[src/rtl/uart_receiver_if.sv]
// uart_receiver_if -- bus-side handshake of the UART receiver.
//
// Signals:
//   rd_ack  one-cycle pulse from the bus: it has read data
//   data    last received byte
//   rda     receive data available
//   ferr    framing error of the last loaded frame
//   oerr    overrun: a frame was loaded while rda was still set
//
// Modports:
//   master  bus side (drives rd_ack, observes the status/data)
//   slave   receiver side (observes rd_ack, drives the status/data)
interface uart_receiver_if;
  logic       rd_ack;
  logic [7:0] data;
  logic       rda;
  logic       ferr;
  logic       oerr;

  modport master (output rd_ack, input data, rda, ferr, oerr);
  modport slave  (input rd_ack, output data, rda, ferr, oerr);
endinterface

[src/rtl/uart_receiver.sv]
// uart_receiver -- receive half of the UART (8N1, LSB first).
//
// The serial line is synchronised, then sampled on baud_enable ticks that
// arrive OVERSAMPLE times per bit. A completed frame is loaded into a
// holding register with data-available, framing-error and overrun flags.
//
// Ports:
//   clk          system clock, rising edge
//   rst          asynchronous, active-low reset
//   baud_enable  one-cycle tick at OVERSAMPLE x bit rate
//   rxd          serial input (asynchronous, idles high)
//   bus          uart_receiver_if.slave: rd_ack in; data, rda, ferr, oerr out
//
// Optional build macro:
//   RX_MAJORITY_VOTE_EN  each sample becomes the 2-of-3 majority of rxd_s
//                        seen at ticks N-2, N-1 and N of the sample point.
module uart_receiver #(
  parameter int OVERSAMPLE = 16
) (
  input  logic           clk,
  input  logic           rst,
  input  logic           baud_enable,
  input  logic           rxd,
  uart_receiver_if.slave bus
);

  localparam int TW = $clog2(OVERSAMPLE);
  localparam logic [TW-1:0] HALF_LAST = TW'(OVERSAMPLE / 2 - 1);
  localparam logic [TW-1:0] BIT_LAST  = TW'(OVERSAMPLE - 1);

  typedef enum logic [1:0] {IDLE, START, DATA, STOP} state_t;

  state_t        state_reg, state_next;
  logic [TW-1:0] tick_cnt_reg, tick_cnt_next;
  logic [2:0]    bit_cnt_reg, bit_cnt_next;
  logic [7:0]    shift_reg, shift_next;
  logic [7:0]    data_reg, data_next;
  logic          rda_reg, rda_next;
  logic          ferr_reg, ferr_next;
  logic          oerr_reg, oerr_next;
  logic          break_reg, break_next;
  logic          rxd_meta_reg, rxd_s_reg;
  logic          sample;
  logic          load;

  // Two-flop synchronizer; both flops reset to the idle (high) level.
  always_ff @(posedge clk or negedge rst) begin
    if (!rst) begin
      rxd_meta_reg <= 1'b1;
      rxd_s_reg    <= 1'b1;
    end else begin
      rxd_meta_reg <= rxd;
      rxd_s_reg    <= rxd_meta_reg;
    end
  end

`ifdef RX_MAJORITY_VOTE_EN
  // hist_reg[0] holds rxd_s from the previous tick, hist_reg[1] from the one
  // before. The counters advance every tick, so at sample tick N these are the
  // values from N-1 and N-2.
  logic [1:0] hist_reg;

  always_ff @(posedge clk or negedge rst) begin
    if (!rst) begin
      hist_reg <= 2'b11;
    end else if (baud_enable) begin
      hist_reg <= {hist_reg[0], rxd_s_reg};
    end
  end

  assign sample = (hist_reg[1] & hist_reg[0]) |
                  (hist_reg[1] & rxd_s_reg)   |
                  (hist_reg[0] & rxd_s_reg);
`else
  assign sample = rxd_s_reg;
`endif

  // State register.
  always_ff @(posedge clk or negedge rst) begin
    if (!rst) begin
      state_reg    <= IDLE;
      tick_cnt_reg <= '0;
      bit_cnt_reg  <= '0;
      shift_reg    <= '0;
      data_reg     <= '0;
      rda_reg      <= 1'b0;
      ferr_reg     <= 1'b0;
      oerr_reg     <= 1'b0;
      break_reg    <= 1'b0;
    end else begin
      state_reg    <= state_next;
      tick_cnt_reg <= tick_cnt_next;
      bit_cnt_reg  <= bit_cnt_next;
      shift_reg    <= shift_next;
      data_reg     <= data_next;
      rda_reg      <= rda_next;
      ferr_reg     <= ferr_next;
      oerr_reg     <= oerr_next;
      break_reg    <= break_next;
    end
  end

  // Frame sequencing. Nothing moves without a baud tick, so all state holds
  // between ticks, including mid-frame.
  always_comb begin
    state_next    = state_reg;
    tick_cnt_next = tick_cnt_reg;
    bit_cnt_next  = bit_cnt_reg;
    shift_next    = shift_reg;
    break_next    = break_reg;
    load          = 1'b0;

    if (baud_enable) begin
      case (state_reg)
        IDLE: begin
          // After a frame whose stop bit read low (e.g. a line break), wait
          // for the line to return high so a held-low line loads only once.
          if (break_reg) begin
            if (rxd_s_reg) begin
              break_next = 1'b0;
            end
          end else if (!rxd_s_reg) begin
            state_next    = START;
            tick_cnt_next = '0;
          end
        end

        START: begin
          if (tick_cnt_reg == HALF_LAST) begin
            tick_cnt_next = '0;
            if (!sample) begin
              state_next   = DATA;
              bit_cnt_next = '0;
            end else begin
              state_next = IDLE;  // false start, no flag changes
            end
          end else begin
            tick_cnt_next = tick_cnt_reg + TW'(1);
          end
        end

        DATA: begin
          if (tick_cnt_reg == BIT_LAST) begin
            shift_next    = {sample, shift_reg[7:1]};  // LSB arrives first
            tick_cnt_next = '0;
            bit_cnt_next  = bit_cnt_reg + 3'd1;
            if (bit_cnt_reg == 3'd7) begin
              state_next = STOP;
            end
          end else begin
            tick_cnt_next = tick_cnt_reg + TW'(1);
          end
        end

        STOP: begin
          if (tick_cnt_reg == BIT_LAST) begin
            load          = 1'b1;
            tick_cnt_next = '0;
            state_next    = IDLE;
            if (!sample) begin
              break_next = 1'b1;
            end
          end else begin
            tick_cnt_next = tick_cnt_reg + TW'(1);
          end
        end

        default: state_next = IDLE;
      endcase
    end
  end

  // Holding register and flags. A load on the same edge as rd_ack wins:
  // rda stays set and the ack does not count as an overrun.
  always_comb begin
    data_next = data_reg;
    rda_next  = rda_reg;
    ferr_next = ferr_reg;
    oerr_next = oerr_reg;

    if (load) begin
      data_next = shift_reg;
      rda_next  = 1'b1;
      ferr_next = ~sample;
      if (rda_reg && !bus.rd_ack) begin
        oerr_next = 1'b1;
      end
    end else if (bus.rd_ack && rda_reg) begin
      rda_next  = 1'b0;
      oerr_next = 1'b0;
    end
  end

  assign bus.data = data_reg;
  assign bus.rda  = rda_reg;
  assign bus.ferr = ferr_reg;
  assign bus.oerr = oerr_reg;

endmodule

[src/flat_wrapper.sv]
// flat-port wrapper written by rule: the top's interface ports become plain ports
module uart_receiver_flat 
#(
  parameter int OVERSAMPLE = 16
)
  (clk, rst, baud_enable, rxd, bus_rd_ack, bus_data, bus_rda, bus_ferr, bus_oerr);
  uart_receiver_if bus_i ();
  input  logic clk;
  input  logic rst;
  input  logic baud_enable;
  input  logic rxd;
  input wire logic [$bits(bus_i.rd_ack)-1:0] bus_rd_ack;
  output wire logic [$bits(bus_i.data)-1:0] bus_data;
  output wire logic [$bits(bus_i.rda)-1:0] bus_rda;
  output wire logic [$bits(bus_i.ferr)-1:0] bus_ferr;
  output wire logic [$bits(bus_i.oerr)-1:0] bus_oerr;
  assign bus_i.rd_ack = bus_rd_ack;
  assign bus_data = bus_i.data;
  assign bus_rda = bus_i.rda;
  assign bus_ferr = bus_i.ferr;
  assign bus_oerr = bus_i.oerr;
  uart_receiver #(.OVERSAMPLE(OVERSAMPLE)) u_core (.clk(clk), .rst(rst), .baud_enable(baud_enable), .rxd(rxd), .bus(bus_i));
endmodule
[config.mk]
export PLATFORM = asap7
export DESIGN_NAME = uart_receiver_flat
export DESIGN_NICKNAME = d
export VERILOG_FILES = /design/src/rtl/uart_receiver_if.sv /design/src/rtl/uart_receiver.sv /design/src/flat_wrapper.sv
export SDC_FILE = /design/constraint.sdc
export NUM_CORES = 1
export LEC_CHECK = 0
export BUFFER_PORTS_ARGS = -buffer_cell BUFx2_ASAP7_75t_R
export CAP_MARGIN = 20
export CORE_UTILIZATION = 30
export CORNER = BC
export CTS_CLUSTER_DIAMETER = 10
export CTS_CLUSTER_SIZE = 40
export DETAILED_ROUTE_END_ITERATION = 6
export SYNTH_ARGS = -nofsm -noshare
export SYNTH_HDL_FRONTEND = slang
export SYNTH_SLANG_ARGS = --single-unit
export TNS_END_PERCENT = 5
[constraint.sdc]
# times in ps, capacitances in fF
create_clock -name clk -period 190 [get_ports clk]
set_input_delay 9.5 -clock clk [delete_from_list [all_inputs] [get_ports clk]]
set_output_delay 9.5 -clock clk [all_outputs]
set_load 1 [all_outputs]
[asap7_excerpts/config.mk]
# From asap7/config.mk (excerpt)
# The design's config.mk overrides what is set with ?=.
export DONT_USE_CELLS          = *x1p*_ASAP7* *xp*_ASAP7*
export DONT_USE_CELLS          += SDF* ICG*
export MIN_ROUTING_LAYER       ?= M2
export MIN_CLK_ROUTING_LAYER   ?= M4
export MAX_ROUTING_LAYER       ?= M7
[asap7_excerpts/tech.lef]
# From asap7/lef/asap7_tech_1x_201209.lef (excerpt)
LAYER M2
  TYPE ROUTING ;
  DIRECTION HORIZONTAL ;
  WIDTH 0.018 ;
  PITCH 0.045 0.036 ;
END M2
LAYER M3
  TYPE ROUTING ;
  DIRECTION VERTICAL ;
  PITCH 0.036 ;
  WIDTH 0.018 ;
END M3
LAYER M4
  TYPE ROUTING ;
  DIRECTION HORIZONTAL ;
  PITCH 0.048 ;
  WIDTH 0.024 ;
END M4
LAYER M5
  TYPE ROUTING ;
  DIRECTION VERTICAL ;
  PITCH 0.048 ;
  WIDTH 0.024 ;
END M5
LAYER M6
  TYPE ROUTING ;
  DIRECTION HORIZONTAL ;
  PITCH 0.064 ;
  WIDTH 0.032 ;
END M6
LAYER M7
  TYPE ROUTING ;
  DIRECTION VERTICAL ;
  PITCH 0.064 ;
  WIDTH 0.032 ;
  TYPE ROUTING ;
  DIRECTION VERTICAL ;
END M7
# From asap7/lef/asap7sc7p5t_28_R_1x_220121a.lef (excerpt)
SITE asap7sc7p5t
  CLASS CORE ;
  SIZE 0.054 BY 0.270 ;
END asap7sc7p5t
[asap7_excerpts/setRC.tcl]
# From asap7/setRC.tcl (excerpt)
# kohm/um and fF/um, for estimates until the routed wires are extracted.
set_layer_rc -layer M2 -resistance 4.62311E-02 -capacitance 1.84542E-01
set_layer_rc -layer M3 -resistance 3.63251E-02 -capacitance 1.53955E-01
set_layer_rc -layer M4 -resistance 2.03083E-02 -capacitance 1.89434E-01
set_layer_rc -layer M5 -resistance 1.93005E-02 -capacitance 1.71593E-01
set_layer_rc -layer M6 -resistance 1.18619E-02 -capacitance 1.76146E-01
set_layer_rc -layer M7 -resistance 1.25311E-02 -capacitance 1.47030E-01
set_wire_rc -signal -resistance 3.23151E-02 -capacitance 1.73323E-01
set_wire_rc -clock -resistance 5.13971E-02 -capacitance 1.44549E-01
[asap7_excerpts/cells.lib]
/* Excerpt of the cell library that the flow read, with its values unchanged. It holds, for a
   selection of cell families, the type with the most total area after synthesis (run 1). It also
   covers part of the worst setup path after synthesis (run 1). Some of that path's arcs have their
   delay table, with only the index points near the path's slews and loads. Of an arc's conditions,
   only those that set its delay on the path are kept. All files have the units and conditions of
   the first. Other cells, attributes and tables are omitted. */
/* asap7/lib/NLDM/asap7sc7p5t_AO_RVT_FF_nldm_211120.lib.gz */
library (asap7sc7p5t_AO_RVT_FF_nldm_211120) {
  delay_model : table_lookup;
  capacitive_load_unit (1,ff);
  leakage_power_unit : "1pW";
  time_unit : "1ps";
  voltage_unit : "1V";
  input_threshold_pct_fall : 50;
  input_threshold_pct_rise : 50;
  nom_temperature : 0;
  nom_voltage : 0.77;
  output_threshold_pct_fall : 50;
  output_threshold_pct_rise : 50;
  slew_lower_threshold_pct_fall : 10;
  slew_lower_threshold_pct_rise : 10;
  slew_upper_threshold_pct_fall : 90;
  slew_upper_threshold_pct_rise : 90;
  operating_conditions (PVT_0P77V_0C) {
    process : 1;
    temperature : 0;
    voltage : 0.77;
  }
  cell (AOI21x1_ASAP7_75t_R) {
    area : 0.11664;
    leakage_power () {
      value : 80.7926;
    }
    pin (Y) {
      direction : output;
      function : "(!A1 * !B) + (!A2 * !B)";
    }
    pin (A1) {
      direction : input;
      capacitance : 1.23979;
    }
    pin (A2) {
      direction : input;
      capacitance : 1.08977;
    }
    pin (B) {
      direction : input;
      capacitance : 1.24162;
    }
  }
}
/* asap7/lib/NLDM/asap7sc7p5t_INVBUF_RVT_FF_nldm_220122.lib.gz */
library (asap7sc7p5t_INVBUF_RVT_FF_nldm_211120) {
  lu_table_template (delay_template_7x7_x1) {
    variable_1 : input_net_transition;
    variable_2 : total_output_net_capacitance;
  }
  cell (BUFx6f_ASAP7_75t_R) {
    area : 0.1458;
    pin (Y) {
      direction : output;
      function : "A";
      timing () {
        related_pin : "A";
        timing_sense : positive_unate;
        timing_type : combinational;
        cell_fall (delay_template_7x7_x1) {
          index_1 ("20, 40");
          index_2 ("5.76, 11.52");
          values ( \
            "18.0847, 20.795", \
            "22.59, 25.426" \
          );
        }
      }
    }
    pin (A) {
      direction : input;
      capacitance : 1.33316;
    }
  }
  cell (INVx1_ASAP7_75t_R) {
    area : 0.04374;
    leakage_power () {
      value : 32.6162;
    }
    pin (Y) {
      direction : output;
      function : "!A";
    }
    pin (A) {
      direction : input;
      capacitance : 0.683716;
    }
  }
}
/* asap7/lib/NLDM/asap7sc7p5t_OA_RVT_FF_nldm_211120.lib.gz */
library (asap7sc7p5t_OA_RVT_FF_nldm_211120) {
  lu_table_template (delay_template_7x7_x1) {
    variable_1 : input_net_transition;
    variable_2 : total_output_net_capacitance;
  }
  cell (OA21x2_ASAP7_75t_R) {
    area : 0.10206;
    pin (Y) {
      direction : output;
      function : "(A1 * B) + (A2 * B)";
      timing () {
        related_pin : "B";
        timing_sense : positive_unate;
        timing_type : combinational;
        when : "(A1 * !A2)";
        cell_rise (delay_template_7x7_x1) {
          index_1 ("10, 20");
          index_2 ("1.44, 2.88");
          values ( \
            "17.1387, 19.688", \
            "18.9316, 21.4773" \
          );
        }
      }
    }
    pin (A1) {
      direction : input;
      capacitance : 0.618357;
    }
    pin (A2) {
      direction : input;
      capacitance : 0.64849;
    }
    pin (B) {
      direction : input;
      capacitance : 0.636321;
    }
  }
  cell (OAI21x1_ASAP7_75t_R) {
    area : 0.11664;
    leakage_power () {
      value : 91.5746;
    }
    pin (Y) {
      direction : output;
      function : "(!A1 * !A2) + (!B)";
    }
    pin (A1) {
      direction : input;
      capacitance : 1.23921;
    }
    pin (A2) {
      direction : input;
      capacitance : 1.07892;
    }
    pin (B) {
      direction : input;
      capacitance : 1.37889;
    }
  }
}
/* asap7/lib/NLDM/asap7sc7p5t_SIMPLE_RVT_FF_nldm_211120.lib.gz */
library (asap7sc7p5t_SIMPLE_RVT_FF_nldm_250407) {
  lu_table_template (delay_template_7x7) {
    variable_1 : input_net_transition;
    variable_2 : total_output_net_capacitance;
  }
  cell (AND2x2_ASAP7_75t_R) {
    area : 0.08748;
    cell_leakage_power : 91.3895;
    leakage_power () {
      value : 91.3895;
    }
    pin (Y) {
      direction : output;
      function : "(A * B)";
    }
    pin (A) {
      direction : input;
      capacitance : 0.565527;
    }
    pin (B) {
      direction : input;
      capacitance : 0.577011;
    }
  }
  cell (NAND2x1_ASAP7_75t_R) {
    area : 0.08748;
    pin (Y) {
      direction : output;
      function : "(!A) + (!B)";
      timing () {
        related_pin : "B";
        timing_sense : negative_unate;
        timing_type : combinational;
        cell_rise (delay_template_7x7) {
          index_1 ("5, 10, 20");
          index_2 ("0.72, 1.44");
          values ( \
            "6.22961, 8.31209", \
            "7.80387, 9.91639", \
            "10.0462, 12.84" \
          );
        }
      }
    }
    pin (A) {
      direction : input;
      capacitance : 1.07898;
    }
    pin (B) {
      direction : input;
      capacitance : 1.08055;
    }
  }
  cell (OR4x1_ASAP7_75t_R) {
    area : 0.10206;
    pin (Y) {
      direction : output;
      function : "(A) + (B) + (C) + (D)";
      timing () {
        related_pin : "C";
        timing_sense : positive_unate;
        timing_type : combinational;
        cell_fall (delay_template_7x7) {
          index_1 ("20, 40");
          index_2 ("1.44, 2.88");
          values ( \
            "30.5369, 35.2469", \
            "33.6204, 38.3894" \
          );
        }
      }
      timing () {
        related_pin : "D";
        timing_sense : positive_unate;
        timing_type : combinational;
        cell_fall (delay_template_7x7) {
          index_1 ("10, 20");
          index_2 ("2.88, 5.76, 11.52");
          values ( \
            "33.85, 41.7729, 55.8902", \
            "35.3639, 43.2724, 57.4055" \
          );
        }
      }
    }
    pin (A) {
      direction : input;
      capacitance : 0.65693;
    }
    pin (B) {
      direction : input;
      capacitance : 0.613645;
    }
    pin (C) {
      direction : input;
      capacitance : 0.612334;
    }
    pin (D) {
      direction : input;
      capacitance : 0.630443;
    }
  }
}
/* asap7/lib/NLDM/asap7sc7p5t_SEQ_RVT_FF_nldm_220123.lib */
library (asap7sc7p5t_SEQ_RVT_FF_nldm_220123) {
  lu_table_template (delay_template_7x7) {
    variable_1 : input_net_transition;
    variable_2 : total_output_net_capacitance;
  }
  cell (DFFASRHQNx1_ASAP7_75t_R) {
    area : 0.37908;
    leakage_power () {
      value : 190.671;
    }
    pin (QN) {
      direction : output;
      function : "IQN";
      timing () {
        related_pin : "CLK";
        timing_sense : non_unate;
        timing_type : rising_edge;
        cell_fall (delay_template_7x7) {
          index_1 ("5, 10");
          index_2 ("2.88, 5.76, 11.52");
          values ( \
            "46.7566, 56.3899, 71.9257", \
            "48.2945, 57.9249, 73.4601" \
          );
        }
      }
    }
    pin (CLK) {
      direction : input;
      capacitance : 0.503152;
    }
    pin (D) {
      direction : input;
      capacitance : 0.623429;
    }
    pin (RESETN) {
      direction : input;
      capacitance : 0.802909;
    }
    pin (SETN) {
      direction : input;
      capacitance : 1.16446;
    }
    ff (IQN,IQNN) {
      clear : "!SETN";
      clocked_on : "CLK";
      next_state : "!D";
      preset : "!RESETN";
    }
  }
}
## Use of the excerpt's cells after synthesis (run 1)

Cells by type:

| cell | count | total area (um^2) |
|---|---|---|
| DFFASRHQNx1 | 31 | 11.751 |
| AOI21x1 | 16 | 1.866 |
| AND2x2 | 14 | 1.225 |
| INVx1 | 23 | 1.006 |
| OAI21x1 | 5 | 0.583 |
| OA21x2 | 4 | 0.408 |
| OR4x1 | 4 | 0.408 |
| NAND2x1 | 4 | 0.350 |
| BUFx6f | 2 | 0.292 |
| types not in the excerpt (17) | 39 | 4.082 |
| total | 142 | 21.972 |

## Cell delays on the worst setup path before layout (run 1)

OpenSTA, ideal clock, no wires.

- Kind: register -> register
- Clock arrival at the launching flip-flop: 0.0 ps

Arcs:

| cell | timing arc | edge in and out | input slew (ps) | load (fF) | cell delay (ps) | output arrival (ps) |
|---|---|---|---|---|---|---|
| DFFASRHQNx1 | CLK to QN | rise to fall | 0.0 | 4.48 | 50.6 | 50.6 |
| OR4x1 | C to Y | fall to fall | 34.4 | 2.48 | 36.2 | 86.8 |
| OR4x1 | D to Y | fall to fall | 19.1 | 3.71 | 37.5 | 124.3 |
| BUFx6f | A to Y | fall to fall | 25.0 | 9.81 | 21.1 | 145.4 |
| NAND2x1 | B to Y | fall to rise | 12.2 | 0.64 | 8.0 | 153.5 |
| OA21x2 | B to Y | rise to rise | 12.5 | 0.62 | 16.1 | 169.6 |

- Data arrival time: 169.6 ps
- Data required time: 175.3 ps
- Slack: 5.7 ps

==> impl_metrics.py, run 1 <==
metrics = {
    "outcome": {
        "status": "complete, no violations",
    },
    "job": {
        "drv_cap": 0,
    },
    "setup_path": {
        "crit_fanout": 6,
        "cpMostUsedCell": "OR4x1",
        "worstPathArrival_ps": 201,
        "cpMaxStageDelayCell": "DFFASRHQNx1",
        "cpPeakStageDelay_ps": 45,
        "cp-start-kind": "register",
        "crit_type": "reg2reg",
        "setup.worst_path.end_class": "register",
        "cp.required_ps": 213,
        "path_cells": "OR4x1 -> OR4x1 -> BUFx3 -> AOI21x1",
    },
    "sta": {
        "finalHoldViolCount": 0,
        "drv_slew": 0,
        "max_slew.worst_pin.slew_ps": 94.8,
        "max_clock_freq_mhz": 5590,
        "relSlewSlack_pct": 70.4,
        "final.min_clock_period_ps": 179,
        "rsz0062_at_grt": "false",
        "setup_tns_ps": 0,
        "clock_skew_ps": 3.47,
        "fin_crit_sh_pct": 94.1,
        "final-setup-viol-count": 0,
    },
    "global_route": {
        "first_global_vias": 1373,
        "grt_pass1_wl_um": 609,
        "use_m3_pct": 8.66,
        "grt_usage_pct": 4.28,
        "grt_max_degree": 29,
        "gr-usage-m2_pct": 9.21,
        "grt_busiest_layer": "M2",
        "gr-total-overflow": 0,
        "grtUsagem4_pct": 1.83,
    },
    "logic_synthesis": {
        "syn_avg_cell_area_um2": 0.155,
        "postSynth.asyncResetShare_pct": 100,
        "netlist_area_um2": 22.0,
        "syn_inst": 142,
        "yosys-top-cells-count": "DFFASRHQNx1 (31), INVx1 (23), AOI21x1 (16)",
        "yosysTopAreaCell": "DFFASRHQNx1",
        "yosysTopAreaCellShare_pct": 53.5,
        "synth-main-ff-cell": "DFFASRHQNx1",
        "yosysWarnings": 1,
        "post-synth-top-count-cell": "DFFASRHQNx1",
        "ys_seq_area_share_pct": 53.5,
        "ys_top_cells_by_area": "DFFASRHQNx1 (53%), AOI21x1 (8.5%), AND2x2 (5.6%)",
        "synthDistinctLibCells": 26,
        "ys_ff_latch": 31,
    },
    "die": {
        "fp.dieW_um": 10.6,
        "pin_count": 16,
        "std_cell_rows": 31,
        "start_util_pct": 30.8,
        "die_h_um": 10.6,
        "die_area_um2": 111,
        "core_um2": 71.4,
    },
    "clock_tree": {
        "insertion_delay_ps": 37,
        "path_clk_slew_ps": 22,
        "cts_buffers": 5,
        "h-tree-depth": 2,
        "cts.path.max_buffers": 2,
        "cts_tree": "built",
        "clock_sinks": 31,
        "root_buffer": "BUFx2",
    },
    "power_and_ir_drop": {
        "power.total_mw": 0.620,
        "p_leak_nw": 15.2,
        "pwr_density_cell_nw_per_um2": 22200,
        "peakVddDrop_mv": 4.35,
    },
    "layout": {
        "diodes": 0,
        "syn_to_final_growth_pct": 27.0,
        "fin_nets": 212,
        "fillers": 376,
        "drive_gt1_share_pct": 33.7,
    },
    "place": {
        "gp_congestion": 0.502,
        "hpwlAfterDp_um": 259,
        "numPortBuffers": 15,
    },
    "routing": {
        "viasPerCell": 5.29,
        "routed_wl_um": 351,
        "wire_per_inst_um": 1.30,
        "routed-via-count": 1429,
        "drtAntennaViolNets": 0,
        "drtIter0Drc": 40,
        "drc": 0,
        "dr.pass1.iters": 3,
    },
    "worst_hold_path": {
        "hold_class": "in2reg",
    },
}
[worst paths after layout]
path,start,to,slack [ps],cells after the start
worst min register to register,u_core.rxd_meta_reg,u_core.rxd_s_reg,30,1
worst max register to register,u_core.tick_cnt_reg[2],u_core.shift_reg[1],11,4
min in group asynchronous,rst,u_core.state_reg[0],7,3
worst max-delay path,u_core.tick_cnt_reg[2],u_core.shift_reg[1],11,4
max in group asynchronous,rst,u_core.tick_cnt_reg[0],134,4
worst min-delay path,baud_enable,u_core.tick_cnt_reg[0],2,3
[cells in the final DEF, fill, tap and decap left out, drive strengths merged, types with 2 or more instances in the layout]
master,count
BUF,42
DFFASRHQN,31
TIEHI,31
INV,23
AND2,19
AOI21,16
AO21,8
OAI21,5
OR4,4
NAND2,4
AND3,4
OA21,4
OR3,3
AND5,3
NOR2,2
OA211,2
[through the flow]
| step | cell area, µm² | std cells | util, % | worst slack [ps] | hold WS [ps] |
|---|---|---|---|---|---|
| final | 27.9 | 270 | 39.1 | 11.2 | 2.19 |
| after global routing | 27.9 | 270 | 39.1 | 9.14 | 1.56 |
| after CTS | 27.8 | 269 | 39.0 | 12.9 | 0.206 |
| after detailed placement | 26.5 | 253 | 37.1 | 18.3 | 10.6 |
| after global placement | 26.5 | 253 | 37.1 | 18.1 | 10.7 |
| after floorplan | 23.3 | 172 | - | 5.71 | -16.3 |
[critical path: cells and delay by family, from the launching register on]
family          cells  cell delay (ps)
compound gates      1                9
buf+inv             1               26
flops               1               45
simple gates        2               81
[what timing repair did]
item / 4_1_cts / 5_1_grt
resized for setup: 0 / 0
hold buffers: 8 / 1
setup buffers: 0 / 0
hold endpoints to repair: 32 / 1
[report_power, final]
group	leakage, nW	internal (mW)	switching [mW]
logic	10.9	0.0918	0.0941
clock network	0.533	0.0840	0.0833
registers	3.76	0.239	0.0275
[layer usage]
layer | part of all wire [%] | wire length, µm | up-vias
M7 | 0 | 0 | -
M6 | 0 | 0 | 0
M5 | 2.0 | 7 | 0
M4 | 8.0 | 28 | 12
M3 | 53 | 185 | 54
M2 | 37 | 130 | 797
M1 | - | - | 566
[cell type report]
class	count	area, µm²	area share (%)
clock buffers	8	0.744	2.66
inverters	23	1.01	3.61
multi-input cells	81	8.56	30.7
flip-flops and latches	31	11.8	42.1
well taps	62	1.81	6.48
tie cells	31	1.36	4.86
repair buffers	34	2.68	9.61
[cells by family after synthesis]
logic type / after synthesis / share of synthesized area [%]
DFF: 31 / 53.5
and+or+nand+nor: 43 / 19.6
buffers and inverters: 29 / 7.37
other: 1 / 0.199
xor gates and xnor gates: 1 / 0.730
AOI/OAI and AO/OA: 37 / 18.6
No activity file was read; power rests on OpenSTA's default activity.
==> run 2: changes to the inputs <==
--- a/config.mk
+++ b/config.mk
@@ -7,6 +7,7 @@
 export LEC_CHECK = 0
 export BUFFER_PORTS_ARGS = -buffer_cell BUFx2_ASAP7_75t_R
 export CAP_MARGIN = 20
+export CORE_ASPECT_RATIO = 1.2
 export CORE_UTILIZATION = 30
 export CORNER = BC
 export CTS_CLUSTER_DIAMETER = 10
==> constraint.sdc (replaced) <==
# times in ps, capacitances in fF
create_clock -name clk -period 150 [get_ports clk]
set_input_delay 7.5 -clock clk [delete_from_list [all_inputs] [get_ports clk]]
set_output_delay 7.5 -clock clk [all_outputs]
set_load 1 [all_outputs]
==> impl_metrics.py, run 2 (synthesis results as in run 1) <==
metrics = {
    "outcome": {
        "status": "finished with violations",
        "failed_checks": "negative setup slack",
    },
    "routing": {
        "routed-via-count": 1486,
        "m3_length_um": 194,
        "drtIter0Drc": 7,
        "viasPerCell": 5.14,
        "wl_m2_um": 141,
        "drc": 0,
        "dr.pass1.iters": 3,
        "wl_m4_um": 18,
        "drtAntennaViolNets": 0,
        "wire_per_inst_um": 1.27,
        "routed_wl_um": 368,
    },
    "clock_tree": {
        "cts.path.max_buffers": 2,
        "clock_sinks": 31,
        "cts_buffers": 5,
        "cts_tree": "built",
        "h-tree-depth": 2,
        "path_clk_slew_ps": 22,
        "root_buffer": "BUFx2",
        "insertion_delay_ps": 37,
    },
    "layout": {
        "fin_nets": 226,
        "diodes": 0,
        "syn_to_final_growth_pct": 36.2,
        "drive_gt1_share_pct": 39.4,
        "final_cell_mix": "DFFASRHQNx1 (31), TIEHIx1 (31), BUFx2 (29)",
        "regArea_um2": 11.8,
        "fillers": 364,
        "multi_input_comb_area_um2": 8.98,
        "final_util_pct": 41.9,
    },
    "sta": {
        "final-setup-viol-count": 28,
        "rsz0062_at_grt": "true",
        "drv_slew": 0,
        "max_clock_freq_mhz": 5810,
        "fin_crit_sh_pct": 115,
        "setup_tns_ps": -417,
        "relSlewSlack_pct": 79.5,
        "final.min_clock_period_ps": 172,
        "worst_slack_ps": -22.2,
        "clock_skew_ps": 2.97,
        "finalHoldViolCount": 0,
        "max_slew.worst_pin.slew_ps": 65.6,
    },
    "place": {
        "numPortBuffers": 15,
        "gp_congestion": 0.502,
        "hpwlAfterDp_um": 274,
    },
    "power_and_ir_drop": {
        "p_leak_nw": 17.4,
        "p_comb_share_pct": 36.3,
        "swShare_pct": 31.8,
        "p_int_mw": 0.592,
        "clockPowerShare_pct": 25.6,
        "peakVddDrop_mv": 6.87,
        "pwr_density_cell_nw_per_um2": 29000,
        "p_sw_mw": 0.277,
        "power_frac_seq_pct": 38.1,
    },
    "global_route": {
        "grt_max_degree": 20,
        "gr-total-overflow": 0,
        "first_global_vias": 1411,
        "grt_pass1_wl_um": 630,
        "grt_usage_pct": 4.41,
    },
    "die": {
        "die_area_um2": 112,
        "pin_count": 16,
        "die_h_um": 11.4,
        "std_cell_rows": 34,
        "start_util_pct": 30.8,
        "core_um2": 71.4,
        "fp.dieW_um": 9.81,
    },
    "setup_path": {
        "setup.worst_path.end_class": "register",
        "cp-start-kind": "register",
        "worstPathArrival_ps": 195,
        "cp.required_ps": 173,
        "r2r.worst_path.cells": 5,
        "rr_startpoint": "u_core.tick_cnt_reg[2]",
        "r2r_slack_ps": -22,
        "reg2reg_to": "u_core.bus.data[5]",
        "crit_fanout": 13,
        "crit_type": "reg2reg",
    },
    "job": {
        "drv_cap": 0,
    },
    "worst_hold_path": {
        "hold_class": "in2async",
    },
}
==> run 2: cell count changes in the layout (fill, tap and decap cells not counted), sizes merged <==
cell and delta:
BUF +13
==> run 2: final cells by class <==
class / count / area share (%)
clock buffers: 7 / 2.58
inverters: 23 / 3.36
multi-input cells: 81 / 30.0
flip-flops and latches: 31 / 39.3
well taps: 68 / 6.62
tie cells: 31 / 4.53
repair buffers: 48 / 13.6
==> run 2: what timing repair did <==
item | in CTS | in global routing
pin swaps | 12 | 0
endpoints found under the hold margin | 22 | 0
setup buffers | 3 | 0
hold buffers | 9 | 0
endpoints found under the setup margin | 28 | 28
resized for setup | 4 | 0
==> run 2: how the worst max path moves through the flow <==
stage | from | end | cells past startpoint
2_1_floorplan | u_core.tick_cnt_reg[1] | u_core.bus.ferr | 5
3_3_place_gp | u_core.tick_cnt_reg[0] | u_core.state_reg[0] | 5
3_5_place_dp | u_core.tick_cnt_reg[1] | u_core.state_reg[0] | 5
4_1_cts | u_core.tick_cnt_reg[1] | u_core.state_reg[0] | 5
5_1_grt | u_core.tick_cnt_reg[1] | u_core.state_reg[0] | 5
6_report | u_core.tick_cnt_reg[2] | u_core.bus.data[5] | 5
==> run 2: stage by stage <==
step / setup slack, ps / power (mW) / hold WS [ps] / cells / cell area [µm²]
final: -22.2 / 0.869 / 0.523 / 289 / 29.9
after floorplan: -34.1 / 0.524 / -18.3 / 172 / 23.3
after global placement: -18.4 / 0.624 / 8.53 / 270 / 27.8
after global routing: -24.7 / 0.896 / 1.78 / 289 / 29.9
after CTS: -21.1 / 0.872 / 0.356 / 289 / 29.9
after detailed placement: -19.4 / 0.626 / 8.62 / 270 / 27.8
==> run 2: critical path: stages (launching register included) <==
cell	delay, ps
DFFASRHQNx1	45
OR4x1	35
OR4x1	31
BUFx6f	18
AND2x2	18
AOI21x1	8
==> run 2: power groups by stage <==
stage | combinational, mW | sequential, mW | clock (mW)
finish | 0.315 | 0.331 | 0.223
global route | 0.332 | 0.332 | 0.232
CTS | 0.316 | 0.331 | 0.225
detailed placement | 0.287 | 0.339 | 0
global placement | 0.286 | 0.338 | 0
floorplan | 0.175 | 0.349 | 0
==> run 2: routing by layer <==
metal	global-route usage (%)	vias up	share of wire [%]
M1	-	593	-
M2	9.00	830	38
M3	9.18	47	53
M4	1.19	16	4.9
M5	2.18	0	3.8
M6	0	0	0
M7	0	-	0
==> run 3: changes to the inputs <==
--- a/config.mk
+++ b/config.mk
@@ -16,4 +16,4 @@
 export SYNTH_ARGS = -nofsm -noshare
 export SYNTH_HDL_FRONTEND = slang
 export SYNTH_SLANG_ARGS = --single-unit
-export TNS_END_PERCENT = 5
+export TNS_END_PERCENT = 20
==> impl_metrics.py, run 3 (synthesis results as in run 1) <==
metrics = {
    "sta": {
        "max_clock_freq_mhz": 5820,
        "whs_ps": 3.05,
        "final-setup-viol-count": 26,
        "clock_skew_ps": 3.32,
        "rsz0062_at_grt": "true",
        "final.min_clock_period_ps": 172,
        "fin_crit_sh_pct": 115,
        "finalHoldViolCount": 0,
        "drv_slew": 0,
        "max_slew.worst_pin.slew_ps": 83.7,
        "relSlewSlack_pct": 73.8,
        "worst_slack_ps": -21.8,
    },
    "routing": {
        "routed_wl_um": 371,
        "drtAntennaViolNets": 0,
        "wire_per_inst_um": 1.27,
        "routed-via-count": 1510,
        "drtIter0Drc": 16,
        "viasPerCell": 5.15,
        "dr.pass1.iters": 2,
        "drc": 0,
    },
    "setup_path": {
        "crit_type": "reg2reg",
        "cp-start-kind": "register",
        "endpoint": "u_core.bus.oerr",
        "r2r.worst_path.cells": 5,
        "reg2reg_to": "u_core.bus.oerr",
        "cp.required_ps": 175,
        "cp-startpoint": "u_core.tick_cnt_reg[1]",
        "r2r_slack_ps": -22,
        "crit_fanout": 14,
        "worstPathArrival_ps": 197,
        "setup.worst_path.end_class": "register",
        "rr_startpoint": "u_core.tick_cnt_reg[1]",
    },
    "power_and_ir_drop": {
        "peakVddDrop_mv": 8.64,
        "power.total_mw": 0.882,
        "p_leak_nw": 17.9,
        "pwr_density_cell_nw_per_um2": 29100,
    },
    "place": {
        "hpwlAfterDp_um": 260,
        "pre_cts_ws_ps": -18.1,
        "dp.cells": 269,
        "numPortBuffers": 15,
        "gp_congestion": 0.510,
    },
    "layout": {
        "fin_nets": 229,
        "final_cell_mix": "BUFx2 (32), DFFASRHQNx1 (31), TIEHIx1 (31)",
        "multi_input_comb_area_um2": 9.04,
        "diodes": 0,
        "drive_gt1_share_pct": 40.9,
        "regArea_um2": 11.8,
        "layout.cells.most_common": "BUFx2",
        "fillers": 382,
        "fin_cells": 293,
        "syn_to_final_growth_pct": 38.2,
        "final_util_pct": 42.5,
    },
    "die": {
        "die_h_um": 11.4,
        "start_util_pct": 30.8,
        "pin_count": 16,
        "fp.dieW_um": 9.81,
        "die_area_um2": 112,
        "std_cell_rows": 34,
        "core_um2": 71.4,
    },
    "global_route": {
        "grt_usage_pct": 4.42,
        "first_global_vias": 1467,
        "grt_max_degree": 27,
        "gr-total-overflow": 0,
        "grt_pass1_wl_um": 629,
    },
    "worst_hold_path": {
        "hp-start": "rxd",
        "hold_class": "in2reg",
    },
    "clock_tree": {
        "cts_buffers": 5,
        "root_buffer": "BUFx2",
        "clock_sinks": 31,
        "cts.path.max_buffers": 2,
        "h-tree-depth": 2,
        "path_clk_slew_ps": 22,
        "insertion_delay_ps": 37,
        "cts_tree": "built",
    },
    "outcome": {
        "status": "finished with violations",
        "failed_checks": "negative setup slack",
    },
    "job": {
        "drv_cap": 0,
    },
}
## run 3: critical path, cell delays in order (launching register included)
cell,delay (ps)
DFFASRHQNx1,45
OR4x1,35
OR4x1,31
BUFx6f,19
OA21x2,20
OAI21x1,8
## run 3: layout make-up
type | count | area share (%)
clock inverter | 1 | 0.240
tie | 31 | 4.47
clock buffer | 7 | 2.55
timing repair buffer | 51 | 14.4
multi-input combinational | 81 | 29.8
sequential | 31 | 38.7
inverter | 23 | 3.36
tap | 68 | 6.53
## run 3: through the flow
| step | instance area [µm²] | TNS, ps |
|---|---|---|
| final | 30.4 | -410 |
| after global routing | 30.4 | -494 |
| after CTS | 30.2 | -405 |
| after detailed placement | 27.7 | -340 |
| after global placement | 27.7 | -329 |
| after floorplan | 23.3 | -522 |
## run 3: worst min-delay path by stage
stage                                to  slack, ps  depth (start not counted)
floorplan           u_core.rxd_meta_reg        -18                          0
global placement    u_core.rxd_meta_reg          9                          1
detailed placement  u_core.rxd_meta_reg          9                          1
CTS                    u_core.break_reg        0.2                          3
global route        u_core.rxd_meta_reg          1                          4
finish              u_core.rxd_meta_reg          3                          4
## run 3: repair_timing
item	CTS	global route
pin swaps	5	5
setup endpoints to repair	26	27
gates resized for setup	9	1
setup buffers	4	0
endpoints found under the hold margin	32	1
hold buffers	11	1
## run 3: report_power, final
group | switching, mW | internal, mW | total, mW
logic | 0.153 | 0.170 | 0.322
clock network | 0.111 | 0.123 | 0.234
registers | 0.0232 | 0.303 | 0.326
total | 0.287 | 0.595 | 0.882
## run 3: layer usage
layer  GRT usage (%)  wire length [µm]  vias to the layer above
M7                 0                 0                        -
M6                 0                 0                        0
M5              1.17                 7                        0
M4              1.58                23                       13
M3              9.95               198                       53
M2              8.64               140                      844
M1                 -                 -                      600
